--- src/rtl/ca_code_nco.sv ---
// ----------------------------------------------------------------------------
// ca_code_nco
//
// Code-rate NCO and chip sequencer feeding the C/A code generator. A phase
// accumulator advances by the programmed rate word every clock while running;
// its carry-out is the chip event and its MSB rising edge is the half-chip
// event. The sequencer turns these into a chip-advance strobe (ca_rd), a
// mid-chip strobe (half_rd) and tracks chip index and 1 ms code epochs. Code
// phase can be slewed (delayed) by swallowing a programmed number of chip
// events.
//
// Ports
//   clk       system clock
//   rst       synchronous, active-low reset
//   start     pulse: reinitialise phase/counters and run (emits ca_set)
//   stop      pulse: return to IDLE, holding phase, chip_idx and ms_cnt
//   rate_wr   load rate into the rate register
//   rate      phase increment per clk (chip rate = rate/2^PHASE_W * f_clk)
//   slew_wr   load slew request (ignored in IDLE)
//   slew      number of chip events to suppress
//   ca_set    one-cycle load strobe to the code generator
//   ca_rd     one-cycle chip-advance strobe to the code generator
//   half_rd   one-cycle mid-chip strobe (RUN only)
//   chip_idx  current chip index, 0..CHIPS-1
//   epoch     pulse coincident with the ca_rd that wraps chip_idx to 0
//   ms_cnt    epoch count since start, wrapping
//   slewing   high while in SLEW
//   running   high in RUN or SLEW
// ----------------------------------------------------------------------------
module ca_code_nco #(
    parameter int unsigned PHASE_W = 32,
    parameter int unsigned CHIPS   = 1023,
    parameter int unsigned SLEW_W  = 11,
    parameter int unsigned MS_W    = 16
) (
    input  logic               clk,
    input  logic               rst,
    input  logic               start,
    input  logic               stop,
    input  logic               rate_wr,
    input  logic [PHASE_W-1:0] rate,
    input  logic               slew_wr,
    input  logic [SLEW_W-1:0]  slew,
    output logic               ca_set,
    output logic               ca_rd,
    output logic               half_rd,
    output logic [9:0]         chip_idx,
    output logic               epoch,
    output logic [MS_W-1:0]    ms_cnt,
    output logic               slewing,
    output logic               running
);

    typedef enum logic [1:0] {
        ST_IDLE = 2'd0,
        ST_RUN  = 2'd1,
        ST_SLEW = 2'd2
    } state_e;

    localparam logic [9:0] LAST_CHIP = 10'(CHIPS - 1);

    state_e             state_q, state_d;
    logic [PHASE_W-1:0] phase_q, phase_d;
    logic [PHASE_W-1:0] rate_q, rate_d;
    logic [SLEW_W-1:0]  slew_cnt_q, slew_cnt_d;
    logic [9:0]         chip_idx_q, chip_idx_d;
    logic [MS_W-1:0]    ms_cnt_q, ms_cnt_d;
    logic               ca_set_q, ca_set_d;
    logic               ca_rd_q, ca_rd_d;
    logic               half_rd_q, half_rd_d;
    logic               epoch_q, epoch_d;
    logic               slewing_q, running_q;

    logic [PHASE_W:0]   acc;
    logic               carry;
    logic               half_evt;

    // One extra bit captures the carry; at most one carry per clock since
    // rate < 2^PHASE_W.
    assign acc      = {1'b0, phase_q} + {1'b0, rate_q};
    assign carry    = acc[PHASE_W];
    assign half_evt = ~phase_q[PHASE_W-1] & acc[PHASE_W-1];

    always_comb begin
        // NOTE: every combinational output gets a default first so no path
        // leaves a signal unassigned, which would infer a latch.
        state_d    = state_q;
        phase_d    = phase_q;
        rate_d     = rate_wr ? rate : rate_q;
        slew_cnt_d = slew_cnt_q;
        chip_idx_d = chip_idx_q;
        ms_cnt_d   = ms_cnt_q;
        ca_set_d   = 1'b0;
        ca_rd_d    = 1'b0;
        half_rd_d  = 1'b0;
        epoch_d    = 1'b0;

        if (start) begin
            state_d    = ST_RUN;
            phase_d    = '0;
            chip_idx_d = '0;
            ms_cnt_d   = '0;
            slew_cnt_d = '0;
            ca_set_d   = 1'b1;
        end else if (stop) begin
            state_d    = ST_IDLE;
            slew_cnt_d = '0;
        end else if (state_q != ST_IDLE) begin
            phase_d = acc[PHASE_W-1:0];

            if (state_q == ST_RUN) begin
                half_rd_d = half_evt;
                if (carry) begin
                    ca_rd_d = 1'b1;
                    if (chip_idx_q == LAST_CHIP) begin
                        chip_idx_d = '0;
                        epoch_d    = 1'b1;
                        ms_cnt_d   = ms_cnt_q + MS_W'(1);
                    end else begin
                        chip_idx_d = chip_idx_q + 10'd1;
                    end
                end
            end else if (carry) begin
                // SLEW: the chip event is swallowed, holding the code back.
                slew_cnt_d = slew_cnt_q - SLEW_W'(1);
                if (slew_cnt_q == SLEW_W'(1)) begin
                    state_d = ST_RUN;
                end
            end

            // A new request replaces the pending count after this cycle's
            // carry has been handled under the old state.
            if (slew_wr) begin
                slew_cnt_d = slew;
                if (slew != '0) begin
                    state_d = ST_SLEW;
                end else if (state_q == ST_SLEW) begin
                    state_d = ST_RUN;
                end
            end
        end
    end

    // NOTE: sequential state uses non-blocking assignments so all registers
    // update together from pre-edge values; reset here is synchronous to clk.
    always_ff @(posedge clk) begin
        if (!rst) begin
            state_q    <= ST_IDLE;
            phase_q    <= '0;
            rate_q     <= '0;
            slew_cnt_q <= '0;
            chip_idx_q <= '0;
            ms_cnt_q   <= '0;
            ca_set_q   <= 1'b0;
            ca_rd_q    <= 1'b0;
            half_rd_q  <= 1'b0;
            epoch_q    <= 1'b0;
            slewing_q  <= 1'b0;
            running_q  <= 1'b0;
        end else begin
            state_q    <= state_d;
            phase_q    <= phase_d;
            rate_q     <= rate_d;
            slew_cnt_q <= slew_cnt_d;
            chip_idx_q <= chip_idx_d;
            ms_cnt_q   <= ms_cnt_d;
            ca_set_q   <= ca_set_d;
            ca_rd_q    <= ca_rd_d;
            half_rd_q  <= half_rd_d;
            epoch_q    <= epoch_d;
            slewing_q  <= (state_d == ST_SLEW);
            running_q  <= (state_d != ST_IDLE);
        end
    end

    assign ca_set   = ca_set_q;
    assign ca_rd    = ca_rd_q;
    assign half_rd  = half_rd_q;
    assign chip_idx = chip_idx_q;
    assign epoch    = epoch_q;
    assign ms_cnt   = ms_cnt_q;
    assign slewing  = slewing_q;
    assign running  = running_q;

endmodule

--- config.mk ---
export PLATFORM = ihp-sg13g2
export DESIGN_NAME = ca_code_nco
export DESIGN_NICKNAME = d
export VERILOG_FILES = /design/src/rtl/ca_code_nco.sv
export SDC_FILE = /design/constraint.sdc
export NUM_CORES = 1
export LEC_CHECK = 0
export BUFFER_PORTS_ARGS = -buffer_cell sg13g2_buf_2
export CAP_MARGIN = 20
export CORE_ASPECT_RATIO = 0.5
export CORE_MARGIN = 22
export CORE_UTILIZATION = 30
export DETAILED_ROUTE_END_ITERATION = 12
export PLACE_DENSITY = 0.45
export SETUP_SLACK_MARGIN = 0.5
export SLEW_MARGIN = 15
export SYNTH_ARGS = -nofsm -noshare
export SYNTH_HDL_FRONTEND = slang
export SYNTH_SLANG_ARGS = --single-unit
--- constraint.sdc ---
create_clock -name clk -period 2.55 [get_ports clk]
set_clock_uncertainty 0.2 [all_clocks]
set_input_delay 0.51 -clock clk [delete_from_list [all_inputs] [get_ports clk]]
set_output_delay 0.51 -clock clk [all_outputs]
set_load 0.01 [all_outputs]
==> summary.txt, run 1 <==
Status
  – Outcome: finished with violations
  – Failing checks: fanout limit

Timing
  – Final hold viol count: 0
  – Worst Tran Pin Value: 0.353 ns
  – Highest Clock Rate: 0.467 GHz
  – Setup tns final: 0 ns
  – Minimum hold slack: 0.116 ns
  – Final min period: between 2 and 2.5 ns
  – Final setup margin: 0.409 ns
  – Fin crit share: a little over four fifths
  – Final setup violation count: 0
  – Final slew viol count: 0
  – Max-fanout violation count: 1
  – RSZ-0062 raised after global routing: yes
  – Headroom to the max-slew limit: between 80 and 90%

Clocking
  – Htree depth: 4
  – Clock latency on the worst-skew pair: 0.22 ns
  – Clock buffer count from CTS: 17
  – CTS tree: done
  – Clk pin slew, worst setup/hold paths: 0.03 ns
  – # clock sinks: around 110
  – Hold_buf cts: 0
  – Root Buffer: buf_16
  – CTS max path bufs: 2

Detailed routing
  – DR pass1 iterations: 4
  – Via count: between 6000 and 7000
  – DRC errors left: 0
  – Drt via density: around 5.4
  – Final ANT Viol Nets: 0
  – Total wire length: between 20000 and 30000 um
  – Drt wl/cell: between 20 and 25 um
  – Initial drt markers: 248

Power and ir drop
  – PD cells: about 260 mW/mm^2
  – Pleak: approximately 1700 nW
  – Peak VDD IR: 6.06 mV

Die
  – Core Region: between 0.04 and 0.05 mm^2
  – Die Wd: 335 um
  – Die height: roughly 190 um
  – Core Rows: 38
  – Die area: ~0.064 mm^2
  – N_taps: 0
  – Starting density of the core: 30.4%
  – I/O Pins: around 80

Global route
  – Vias in the first global route: just over 6000
  – Gr usage total: 5.25%
  – Antenna violations before repair: 0
  – Total gr overflow: 0
  – First-pass GRT wire length: 39300 um
  – Largest net degree at the start of global routing: 17

Place
  – Final RePlAce weighted congestion: between 0.4 and 0.5
  – Inst Count DP: about 1100
  – Detail Placement HPWL: approximately 19000 um
  – Port Buf Inserts: 80
  – Placed cell area: roughly 0.014 mm^2
  – Setup WS pre-CTS: ~0.12 ns

Setup path
  – Crit path arrival time: 2.04 ns
  – Max FO, Critical Path: 5
  – Crit. End Element: register
  – CP required: between 2 and 2.5 ns
  – Worst setup SP type: register
  – Critical setup path kind: register to register
  – Worst path slowest cell: dfrbpq_2
  – CP cell instances: and2_2 -> buf_1 -> a21o_1 -> nor4_2 -> a221oi_1 -> buf_2 -> a21o_2 -> a22oi_1 -> buf_2 -> or2_1 -> a21oi_2 -> nor4_2 -> mux2_1
  – CP peak stage delay: ~0.19 ns

Yosys
  – Synth unique cells: 35
  – Commonest cells post-synth: 126 x nor2_1, 109 x dfrbpq_1, 64 x o21ai_1
  – Cell Area, Synth: between 0.01 and 0.015 mm^2
  – Mapped Cells: 876
  – Avg Cell Area, Syn: 14.5 um^2
  – Synth Register Bits: around 110
  – Seq/Total Area, Yosys: between 40% and 50%
  – Cell taking the most area after synthesis: dfrbpq_1
  – Synth Flop Type: dfrbpq_1
  – Synth top area share: between 40% and 50%
  – Ranking of synthesized cells by area: dfrbpq_1 42%, nor2_1 7.2%, xnor2_1 5.3%, o21ai_1 4.6%, a21oi_1 4.0%
  – YS warnings: 1
  – Most common cell in the synthesized netlist: nor2_1

Final layout
  – Fin area: 0.0159 mm^2
  – Final net count: about 1200
  – Final Non-Filler Cells: around 1200
  – Ant diodes: 0
  – Fraction of layout cells with a size suffix above 1: a little under a fifth
  – Area growth syn-to-layout: 25.2%

Run
  – MaxCap Viol Count: 0

Worst hold path
  – Hold crit path type: register to register
==> critical path, delay by kind of cell (launching register included) <==
family | cells | cell delay [ns]
flip-flops | 1 | 0.19
AND/OR/NAND/NOR | 4 | 0.52
buffers and inverters | 3 | 0.32
AO/OA/AOI/OAI | 5 | 0.61
multiplexers | 1 | 0.19
==> path summary, 6_finish.rpt <==
kind / from / to / slack [ns] / cells after the start
worst max register to register: phase_q[8]$_SDFFE_PP0P_ / phase_q[31]$_SDFFE_PP0P_ / 0.41 / 13
worst min-delay path: ms_cnt[15]$_SDFFE_PP0P_ / ms_cnt[15]$_SDFFE_PP0P_ / 0.12 / 2
worst min register to register: ms_cnt[15]$_SDFFE_PP0P_ / ms_cnt[15]$_SDFFE_PP0P_ / 0.12 / 2
worst max-delay path: phase_q[8]$_SDFFE_PP0P_ / phase_q[31]$_SDFFE_PP0P_ / 0.41 / 13
==> cell usage in the layout, fill, tap and decap left out, types with 43 or more instances in the layout <==
cell type / instances
o21ai_1: 64
tiehi: 109
dfrbpq_1: 89
xnor2_1: 46
inv_1: 53
and2_1: 43
buf_1: 107
nor2_1: 109
buf_2: 96
nand2_1: 55
==> report_power, final <==
part / internal (mW) / switching, mW
logic: 0.104 / 0.136
registers: 2.36 / 0.0282
clock network: 0.965 / 0.499
total: 3.43 / 0.663
==> sequential cells by signal, indices dropped and copies added, names as in the netlist <==
register,flops
rate_q,32
ca_rd,1
running,1
state_q,2
epoch,1
slewing,1
slew_cnt_q,11
phase_q,32
chip_idx,10
ms_cnt,16
half_rd,1
ca_set,1
==> through the flow <==
step / utilization, % / total power [mW]
2_1_floorplan: - / 2.55
3_3_place_gp: 33.5 / 2.63
3_5_place_dp: 33.5 / 2.63
4_1_cts: 36.6 / 4.14
5_1_grt: 38.1 / 4.25
6_report: 38.1 / 4.10
==> routing by layer <==
| layer | wire length (um) | GRT usage (%) |
|---|---|---|
| Metal2 | 14300 | 12.4 |
| Metal3 | 11100 | 8.89 |
| Metal4 | 412 | 0.0945 |
| Metal5 | 0 | 0 |
==> logic make-up after synthesis <==
logic type,Yosys count,synth area share [%]
XOR/XNOR,69,7.88
buffers and inverters,119,7.02
other,1,0.0571
flip-flops,109,42.0
multiplexers,25,3.57
AO/OA/AOI/OAI,156,12.1
AND/OR/NAND/NOR,397,27.4
==> what timing repair did <==
item	4_1_cts	5_1_grt
pin swaps	37	58
setup buffers	36	44
resized for setup	46	68
endpoints found under the setup margin	57	58
==> layout make-up <==
type                       count  area, um^2
clock buffer                  17         771
fill                        2756       25900
clock inverter                 3        16.3
inverter                      52         290
timing repair buffer         213        1860
tie                          109         791
multi-input combinational    647        6810
sequential                   109        5380
(Power assumes the default switching activity.)
==> run 2, diff against run 1 <==
PLACE_DENSITY = 0.47   (was 0.45)
clock period = 1.73 ns   (was 2.55 ns; I/O delays follow)
==> run 2 against run 1 <==
The flow finishes with violations (fanout limit, setup timing). Fmax decreased by 0.57%. Final cell count rose by 14%. Non-clock buffer count rose by 153. Die area did not move. Global-route usage rose by 0.39 points. Sequential power increased by 46%. Combinational power grew 73%. Largest cell class unchanged. Largest power group unchanged.
==> summary.txt, run 2 (synthesis results as in run 1) <==
Status
  – Outcome: finished with violations (unchanged)
  – Failing checks: fanout limit, setup timing (was fanout limit)

Clocking
  – Clock buffer count from CTS: 17 (unchanged)
  – CTS tree: done (unchanged)
  – Clk pin slew, worst setup/hold paths: 0.03 ns (about the same)
  – Hold_buf cts: 0 (unchanged)
  – # clock sinks: 109 (unchanged)
  – Clock latency on the worst-skew pair: 0.22 ns (about the same)
  – Root Buffer: buf_16 (unchanged)
  – CTS max path bufs: 2 (unchanged)
  – Htree depth: 4 (unchanged)

Power and ir drop
  – Peak VDD IR: 12.7 mV (was 6.06 mV)
  – Total power: 6.19 mW (was 4.10 mW)
  – PD cells: 358 mW/mm^2 (was 257 mW/mm^2)
  – Pleak: 1600 nW (was 1670 nW)

Setup path
  – Crit. End Element: register (unchanged)
  – Worst setup SP type: register (unchanged)
  – Critical setup path kind: register to register (unchanged)
  – R2R Setup Slk: -0.42 ns (was 0.41 ns)
  – CP required: 1.63 ns (was 2.45 ns)
  – Crit path arrival time: 2.05 ns (was 2.04 ns)
  – Max FO, Critical Path: 7 (was 5)

Detailed routing
  – DRC errors left: 0 (unchanged)
  – Total wire length: 26900 um (was 25800 um)
  – Routed Metal3 length: 11200 um (was 11100 um)
  – DRT Metal2 WL: 15500 um (was 14300 um)
  – DR pass1 iterations: 4 (unchanged)
  – Initial drt markers: 251 (was 248)
  – Final ANT Viol Nets: 0 (unchanged)
  – Drt wl/cell: 20.5 um (was 22.5 um)
  – Metal4 wire len: 285 um (was 412 um)
  – Via count: 6638 (was 6176)
  – Drt via density: 5.05 (was 5.37)

Place
  – Final RePlAce weighted congestion: 0.469 (was 0.483)
  – Inst Count DP: 1237 (was 1050)
  – Setup WS pre-CTS: -0.539 ns (was 0.120 ns)
  – Port Buf Inserts: 80 (unchanged)
  – Detail Placement HPWL: 21000 um (was 19100 um)
  – Placed cell area: 0.0157 mm^2 (was 0.0140 mm^2)

Die
  – Core Region: 0.0418 mm^2 (unchanged)
  – N_taps: 0 (unchanged)
  – Die area: 0.0635 mm^2 (unchanged)
  – Die Wd: 335 um (unchanged)
  – Core Rows: 38 (unchanged)
  – I/O Pins: 81 (unchanged)
  – Starting density of the core: 30.4% (unchanged)
  – Die height: 190 um (unchanged)

Global route
  – Gr usage total: 5.64% (was 5.25%)
  – Total gr overflow: 0 (unchanged)
  – Largest net degree at the start of global routing: 17 (unchanged)
  – First-pass GRT wire length: 43000 um (was 39300 um)
  – Antenna violations before repair: 0 (unchanged)
  – Vias in the first global route: 6942 (was 6239)

Timing
  – Fin crit share: 124% (was 84.0%)
  – Highest Clock Rate: 0.464 GHz (was 0.467 GHz)
  – Final min period: 2.15 ns (was 2.14 ns)
  – Max-fanout violation count: 1 (unchanged)
  – Minimum hold slack: 0.105 ns (was 0.116 ns)
  – RSZ-0062 raised after global routing: yes (unchanged)
  – Final setup violation count: 66 (was 0)
  – Final setup margin: -0.423 ns (was 0.409 ns)
  – Worst Tran Pin Value: 0.258 ns (was 0.353 ns)
  – Final hold viol count: 0 (unchanged)
  – Final slew viol count: 0 (unchanged)
  – Headroom to the max-slew limit: 89.7% (was 85.9%)
  – Setup tns final: -21.67 ns (was 0 ns)

Final layout
  – Reg area: 0.00536 mm^2 (was 0.00538 mm^2)
  – Final net count: 1351 (was 1198)
  – Multi-input gate area: 0.00681 mm^2 (about the same)
  – Fillcell total: 2708 (was 2756)
  – Post-layout util: 41.4% (was 38.1%)
  – Area growth syn-to-layout: 36.1% (was 25.2%)
  – Fin area: 0.0173 mm^2 (was 0.0159 mm^2)
  – Ant diodes: 0 (unchanged)
  – Most frequent cells in the layout: 229 x buf_1, 125 x buf_2, 109 x tiehi (was 109 x nor2_1, 109 x tiehi, 107 x buf_1)
  – Final Non-Filler Cells: 1314 (was 1150)
  – Commonest non-fill, non-tap cell in the layout: buf_1
  – Fraction of layout cells with a size suffix above 1: 19.0% (was 18.9%)

Worst hold path
  – Hold crit path type: input pin to register (was register to register)

Run
  – MaxCap Viol Count: 0 (unchanged)
## run 2: layer usage
metal	share of wire, %	vias to the layer above	track usage [%]
Metal1	-	3770	-
Metal2	57	2804	13.9
Metal3	42	64	9.10
Metal4	1.1	0	0.0675
Metal5	0	-	0
## run 2: area by class of cell
cell class              instances  share of cell area, %
tie cells                     109                   4.57
inverters                      52                   1.64
multi-input cells             647                   39.4
repair buffers                366                   18.5
clock buffers                  28                   4.92
flip-flops and latches        109                   30.9
clock inverters                 3                 0.0944
## run 2: what timing repair did
item                                    4_1_cts  5_1_grt
pin swaps                                    36       54
endpoints found under the setup margin       83       92
hold endpoints to repair                      0        0
setup buffers                                24       22
gates resized for setup                      48       47
## run 2: power by group
group | internal [mW] | total [mW] | switching (mW)
combinational | 0.188 | 0.416 | 0.228
sequential | 3.48 | 3.50 | 0.0263
clock | 1.50 | 2.27 | 0.778
total | 5.16 | 6.19 | 1.03
## run 2: path summary, 6_finish.rpt
kind / from / to / cells past startpoint
worst max-delay path: phase_q[7]$_SDFFE_PP0P_ / ms_cnt[8]$_SDFFE_PP0P_ / 14
worst min-delay path: start / ca_set$_SDFF_PN0_ / 2
worst min register to register: slew_cnt_q[10]$_SDFFE_PP0P_ / slew_cnt_q[10]$_SDFFE_PP0P_ / 2
worst max register to register: phase_q[7]$_SDFFE_PP0P_ / ms_cnt[8]$_SDFFE_PP0P_ / 14
## run 2: worst max-delay path, cell delays in order, from the launching register on
cell,delay (ns)
dfrbpq_1,0.18
buf_1,0.08
nor2_2,0.03
nor4_2,0.19
a221oi_1,0.15
a221oi_1,0.16
buf_2,0.13
a21oi_2,0.08
o21ai_1,0.18
buf_8,0.13
and2_2,0.13
buf_8,0.09
nand4_1,0.11
xor2_1,0.13
nor2_1,0.06
==> run 3, diff against run 2 <==
--- a/config.mk
+++ b/config.mk
@@ -18,2 +18,3 @@
 export SYNTH_HDL_FRONTEND = slang
 export SYNTH_SLANG_ARGS = --single-unit
+export TNS_END_PERCENT = 5
==> constraint.sdc (replaced) <==
create_clock -name clk -period 1.73 [get_ports clk]
set_clock_uncertainty 0.2 [all_clocks]
set_input_delay 0.519 -clock clk [delete_from_list [all_inputs] [get_ports clk]]
set_output_delay 0.519 -clock clk [all_outputs]
set_load 0.01 [all_outputs]
==> run 3 against run 2 <==
Cell area grew 0.76%. Die area is the same. The run still ends with fanout limit, setup timing unresolved. Via count shrank 0.11%. Fmax grew 1.6%. Global-route usage is essentially flat. Sequential share of layout area is essentially flat. First-iteration DRC count shrank 8.4%. Power grew 0.19%. Final cell count shrank 1.8%. Setup slack gained 0.034 ns. Combinational power grew 4%.
==> summary.txt, run 3 (synthesis results as in run 1) <==
Power and ir drop
  – Sw Pwr: 1.02 mW (was 1.03 mW)
  – Clock power share: 36.5% (was 36.7%)
  – Peak VDD IR: 15.8 mV (was 12.7 mV)
  – Power Internal: 5.18 mW (was 5.16 mW)
  – Combinational power share: 7.0% (was 6.7%)
  – Total power: 6.21 mW (was 6.19 mW)
  – Flop pwr share: 56.5% (was 56.6%)
  – Pleak: 1610 nW (was 1600 nW)
  – PD cells: 356 mW/mm^2 (was 358 mW/mm^2)
  – Switching Share: 16.5% (was 16.7%)

Place
  – Port Buf Inserts: 80 (unchanged)
  – Final RePlAce weighted congestion: 0.477 (was 0.469)
  – Inst Count DP: 1238 (was 1237)
  – Detail Placement HPWL: 21200 um (was 21000 um)

Detailed routing
  – Final ANT Viol Nets: 0 (unchanged)
  – Drt wl/cell: 20.7 um (was 20.5 um)
  – Drt via density: 5.14 (was 5.05)
  – Via count: 6631 (was 6638)
  – Total wire length: 26700 um (was 26900 um)
  – DR pass1 iterations: 4 (unchanged)
  – Initial drt markers: 230 (was 251)
  – DRC errors left: 0 (unchanged)

Final layout
  – Area growth syn-to-layout: 37.1% (was 36.1%)
  – Ant diodes: 0 (unchanged)
  – Post-layout util: 41.7% (was 41.4%)
  – Commonest non-fill, non-tap cell in the layout: buf_1 (unchanged)
  – Final Non-Filler Cells: 1290 (was 1314)
  – Final net count: 1327 (was 1351)
  – Fraction of layout cells with a size suffix above 1: 18.2% (was 19.0%)
  – Most frequent cells in the layout: 221 x buf_1, 110 x nor2_1, 109 x tiehi (was 229 x buf_1, 125 x buf_2, 109 x tiehi)
  – Fillcell total: 2676 (was 2708)

Run
  – MaxCap Viol Count: 0 (unchanged)

Die
  – Die Wd: 335 um (unchanged)
  – Starting density of the core: 30.4% (unchanged)
  – Core Rows: 38 (unchanged)
  – N_taps: 0 (unchanged)
  – I/O Pins: 81 (unchanged)
  – Die area: 0.0635 mm^2 (unchanged)
  – Die height: 190 um (unchanged)
  – Core Region: 0.0418 mm^2 (unchanged)

Setup path
  – CP required: 1.63 ns (about the same)
  – CP cell instances: and2_1 -> nor4_2 -> a221oi_1 -> a221oi_1 -> buf_2 -> a21oi_2 -> o21ai_1 -> buf_2 -> buf_1 -> nand4_1 -> buf_4 -> nor4_2 -> xnor2_1 -> nor2_1 (was buf_1 -> nor2_2 -> nor4_2 -> a221oi_1 -> a221oi_1 -> buf_2 -> a21oi_2 -> o21ai_1 -> buf_8 -> and2_2 -> buf_8 -> nand4_1 -> xor2_1 -> nor2_1)
  – R2R Setup Slk: -0.39 ns (was -0.42 ns)
  – R2R depth: 14 (unchanged)
  – CP Launch Point: phase_q[8]$_SDFFE_PP0P_ (was phase_q[7]$_SDFFE_PP0P_)
  – Crit path buf inv count: 4 (unchanged)
  – Crit path capture: ms_cnt[15]$_SDFFE_PP0P_ (was ms_cnt[8]$_SDFFE_PP0P_)
  – Crit path arrival time: 2.02 ns (was 2.05 ns)
  – Critical setup path kind: register to register (unchanged)
  – Crit. End Element: register (unchanged)
  – Max FO, Critical Path: 7 (unchanged)
  – Top delay family on crit path: simple AND/OR/NAND/NOR gates (was compound AO/OA/AOI/OAI gates)
  – CP peak stage delay: 0.19 ns (about the same)
  – Worst path slowest cell: dfrbpq_2 (was nor4_2)
  – Reg-to-Reg Start: phase_q[8]$_SDFFE_PP0P_ (was phase_q[7]$_SDFFE_PP0P_)
  – Reg-to-Reg End: ms_cnt[15]$_SDFFE_PP0P_ (was ms_cnt[8]$_SDFFE_PP0P_)
  – Worst setup SP type: register (unchanged)
  – Crit path depth: 14 (unchanged)

Global route
  – Vias in the first global route: 6989 (was 6942)
  – Largest net degree at the start of global routing: 17 (unchanged)
  – Gr usage total: 5.62% (was 5.64%)
  – First-pass GRT wire length: 42900 um (was 43000 um)
  – Antenna violations before repair: 0 (unchanged)
  – Total gr overflow: 0 (unchanged)

Timing
  – Worst Tran Pin Value: 0.275 ns (was 0.258 ns)
  – Final hold viol count: 0 (unchanged)
  – RSZ-0062 raised after global routing: yes (unchanged)
  – Headroom to the max-slew limit: 89.0% (was 89.7%)
  – Final setup violation count: 66 (unchanged)
  – Final setup margin: -0.389 ns (was -0.423 ns)
  – Fin crit share: 122% (was 124%)
  – Minimum hold slack: 0.113 ns (was 0.105 ns)
  – Highest Clock Rate: 0.472 GHz (was 0.464 GHz)
  – Final min period: 2.12 ns (was 2.15 ns)
  – Final slew viol count: 0 (unchanged)
  – Max-fanout violation count: 1 (unchanged)

Clocking
  – CTS max path bufs: 2 (unchanged)
  – Clk pin slew, worst setup/hold paths: 0.03 ns (about the same)
  – Root Buffer: buf_16 (unchanged)
  – Htree depth: 4 (unchanged)
  – Clock latency on the worst-skew pair: 0.22 ns (about the same)
  – Clock buffer count from CTS: 17 (unchanged)
  – CTS tree: done (unchanged)
  – # clock sinks: 109 (unchanged)
  – Hold_buf cts: 0 (unchanged)

Status
  – Outcome: finished with violations (unchanged)
  – Failing checks: fanout limit, setup timing (unchanged)

Worst hold path
  – Hold crit path type: register to register (was input pin to register)
[run 3: changes by cell type in the layout (fill, tap and decap cells not counted), moves of 8 or more]
cell	before	now
dfrbpq_1	100	75
buf_2	125	86
dfrbpq_2	9	34
buf_8	16	36
buf_1	229	221
[run 3: what timing repair did]
item,4_1_cts,5_1_grt
setup buffers,14,7
resized for setup,83,46
pin swaps,51,51
setup endpoints to repair,120,127
[run 3: worst min-delay path by stage]
stage / from / endpoint / slack, ns / cells past startpoint
after global placement: slew_cnt_q[10]$_SDFFE_PP0P_ / slew_cnt_q[10]$_SDFFE_PP0P_ / 0.10 / 2
final: slew_cnt_q[10]$_SDFFE_PP0P_ / slew_cnt_q[10]$_SDFFE_PP0P_ / 0.11 / 2
after detailed placement: slew_cnt_q[10]$_SDFFE_PP0P_ / slew_cnt_q[10]$_SDFFE_PP0P_ / 0.11 / 2
after floorplan: slew_cnt_q[10]$_SDFFE_PP0P_ / slew_cnt_q[10]$_SDFFE_PP0P_ / 0.08 / 2
after CTS: slew_cnt_q[10]$_SDFFE_PP0P_ / slew_cnt_q[10]$_SDFFE_PP0P_ / 0.12 / 2
after global routing: slew_cnt_q[10]$_SDFFE_PP0P_ / slew_cnt_q[10]$_SDFFE_PP0P_ / 0.13 / 2
[run 3: area by class of cell]
cell class,instances,area [um^2],share of cell area [%]
timing repair buffer,342,3390,19.4
clock buffer,28,851,4.88
multi-input combinational,647,6700,38.4
inverter,52,283,1.62
sequential,109,5400,31.0
clock inverter,3,16.3,0.0937
tie,109,791,4.54
[run 3: power by group through the flow]
stage	Sequential [mW]	Clock, mW	Combinational [mW]
2_1_floorplan	3.52	0	0.241
3_3_place_gp	3.53	0	0.402
3_5_place_dp	3.53	0	0.405
4_1_cts	3.50	2.34	0.424
5_1_grt	3.51	2.45	0.486
6_report	3.51	2.27	0.432
[run 3: metal layers]
metal   part of all wire (%)  wire length [um]  global-route usage [%]
Metal5                     0                 0                       0
Metal4                   1.2               331                       0
Metal3                    43             11400                    9.19
Metal2                    56             15000                    13.8
[run 3: per-stage QoR]
stage / cell area, um^2 / TNS (ns) / setup WS [ns]
after floorplan: 13600 / -9.45 / -0.275
after global placement: 15600 / -22.09 / -0.467
after detailed placement: 15600 / -26.29 / -0.549
after CTS: 17100 / -18.17 / -0.417
after global routing: 17400 / -27.87 / -0.542
final: 17400 / -18.80 / -0.389
[run 3: worst register-to-register path, delay by kind of cell, from the launching register on]
family	cells	stage delay [ns]
and+or+nand+nor	5	0.55
AOI/OAI and AO/OA	4	0.48
buffers and inverters	4	0.45
DFF	1	0.19
xor gates and xnor gates	1	0.13
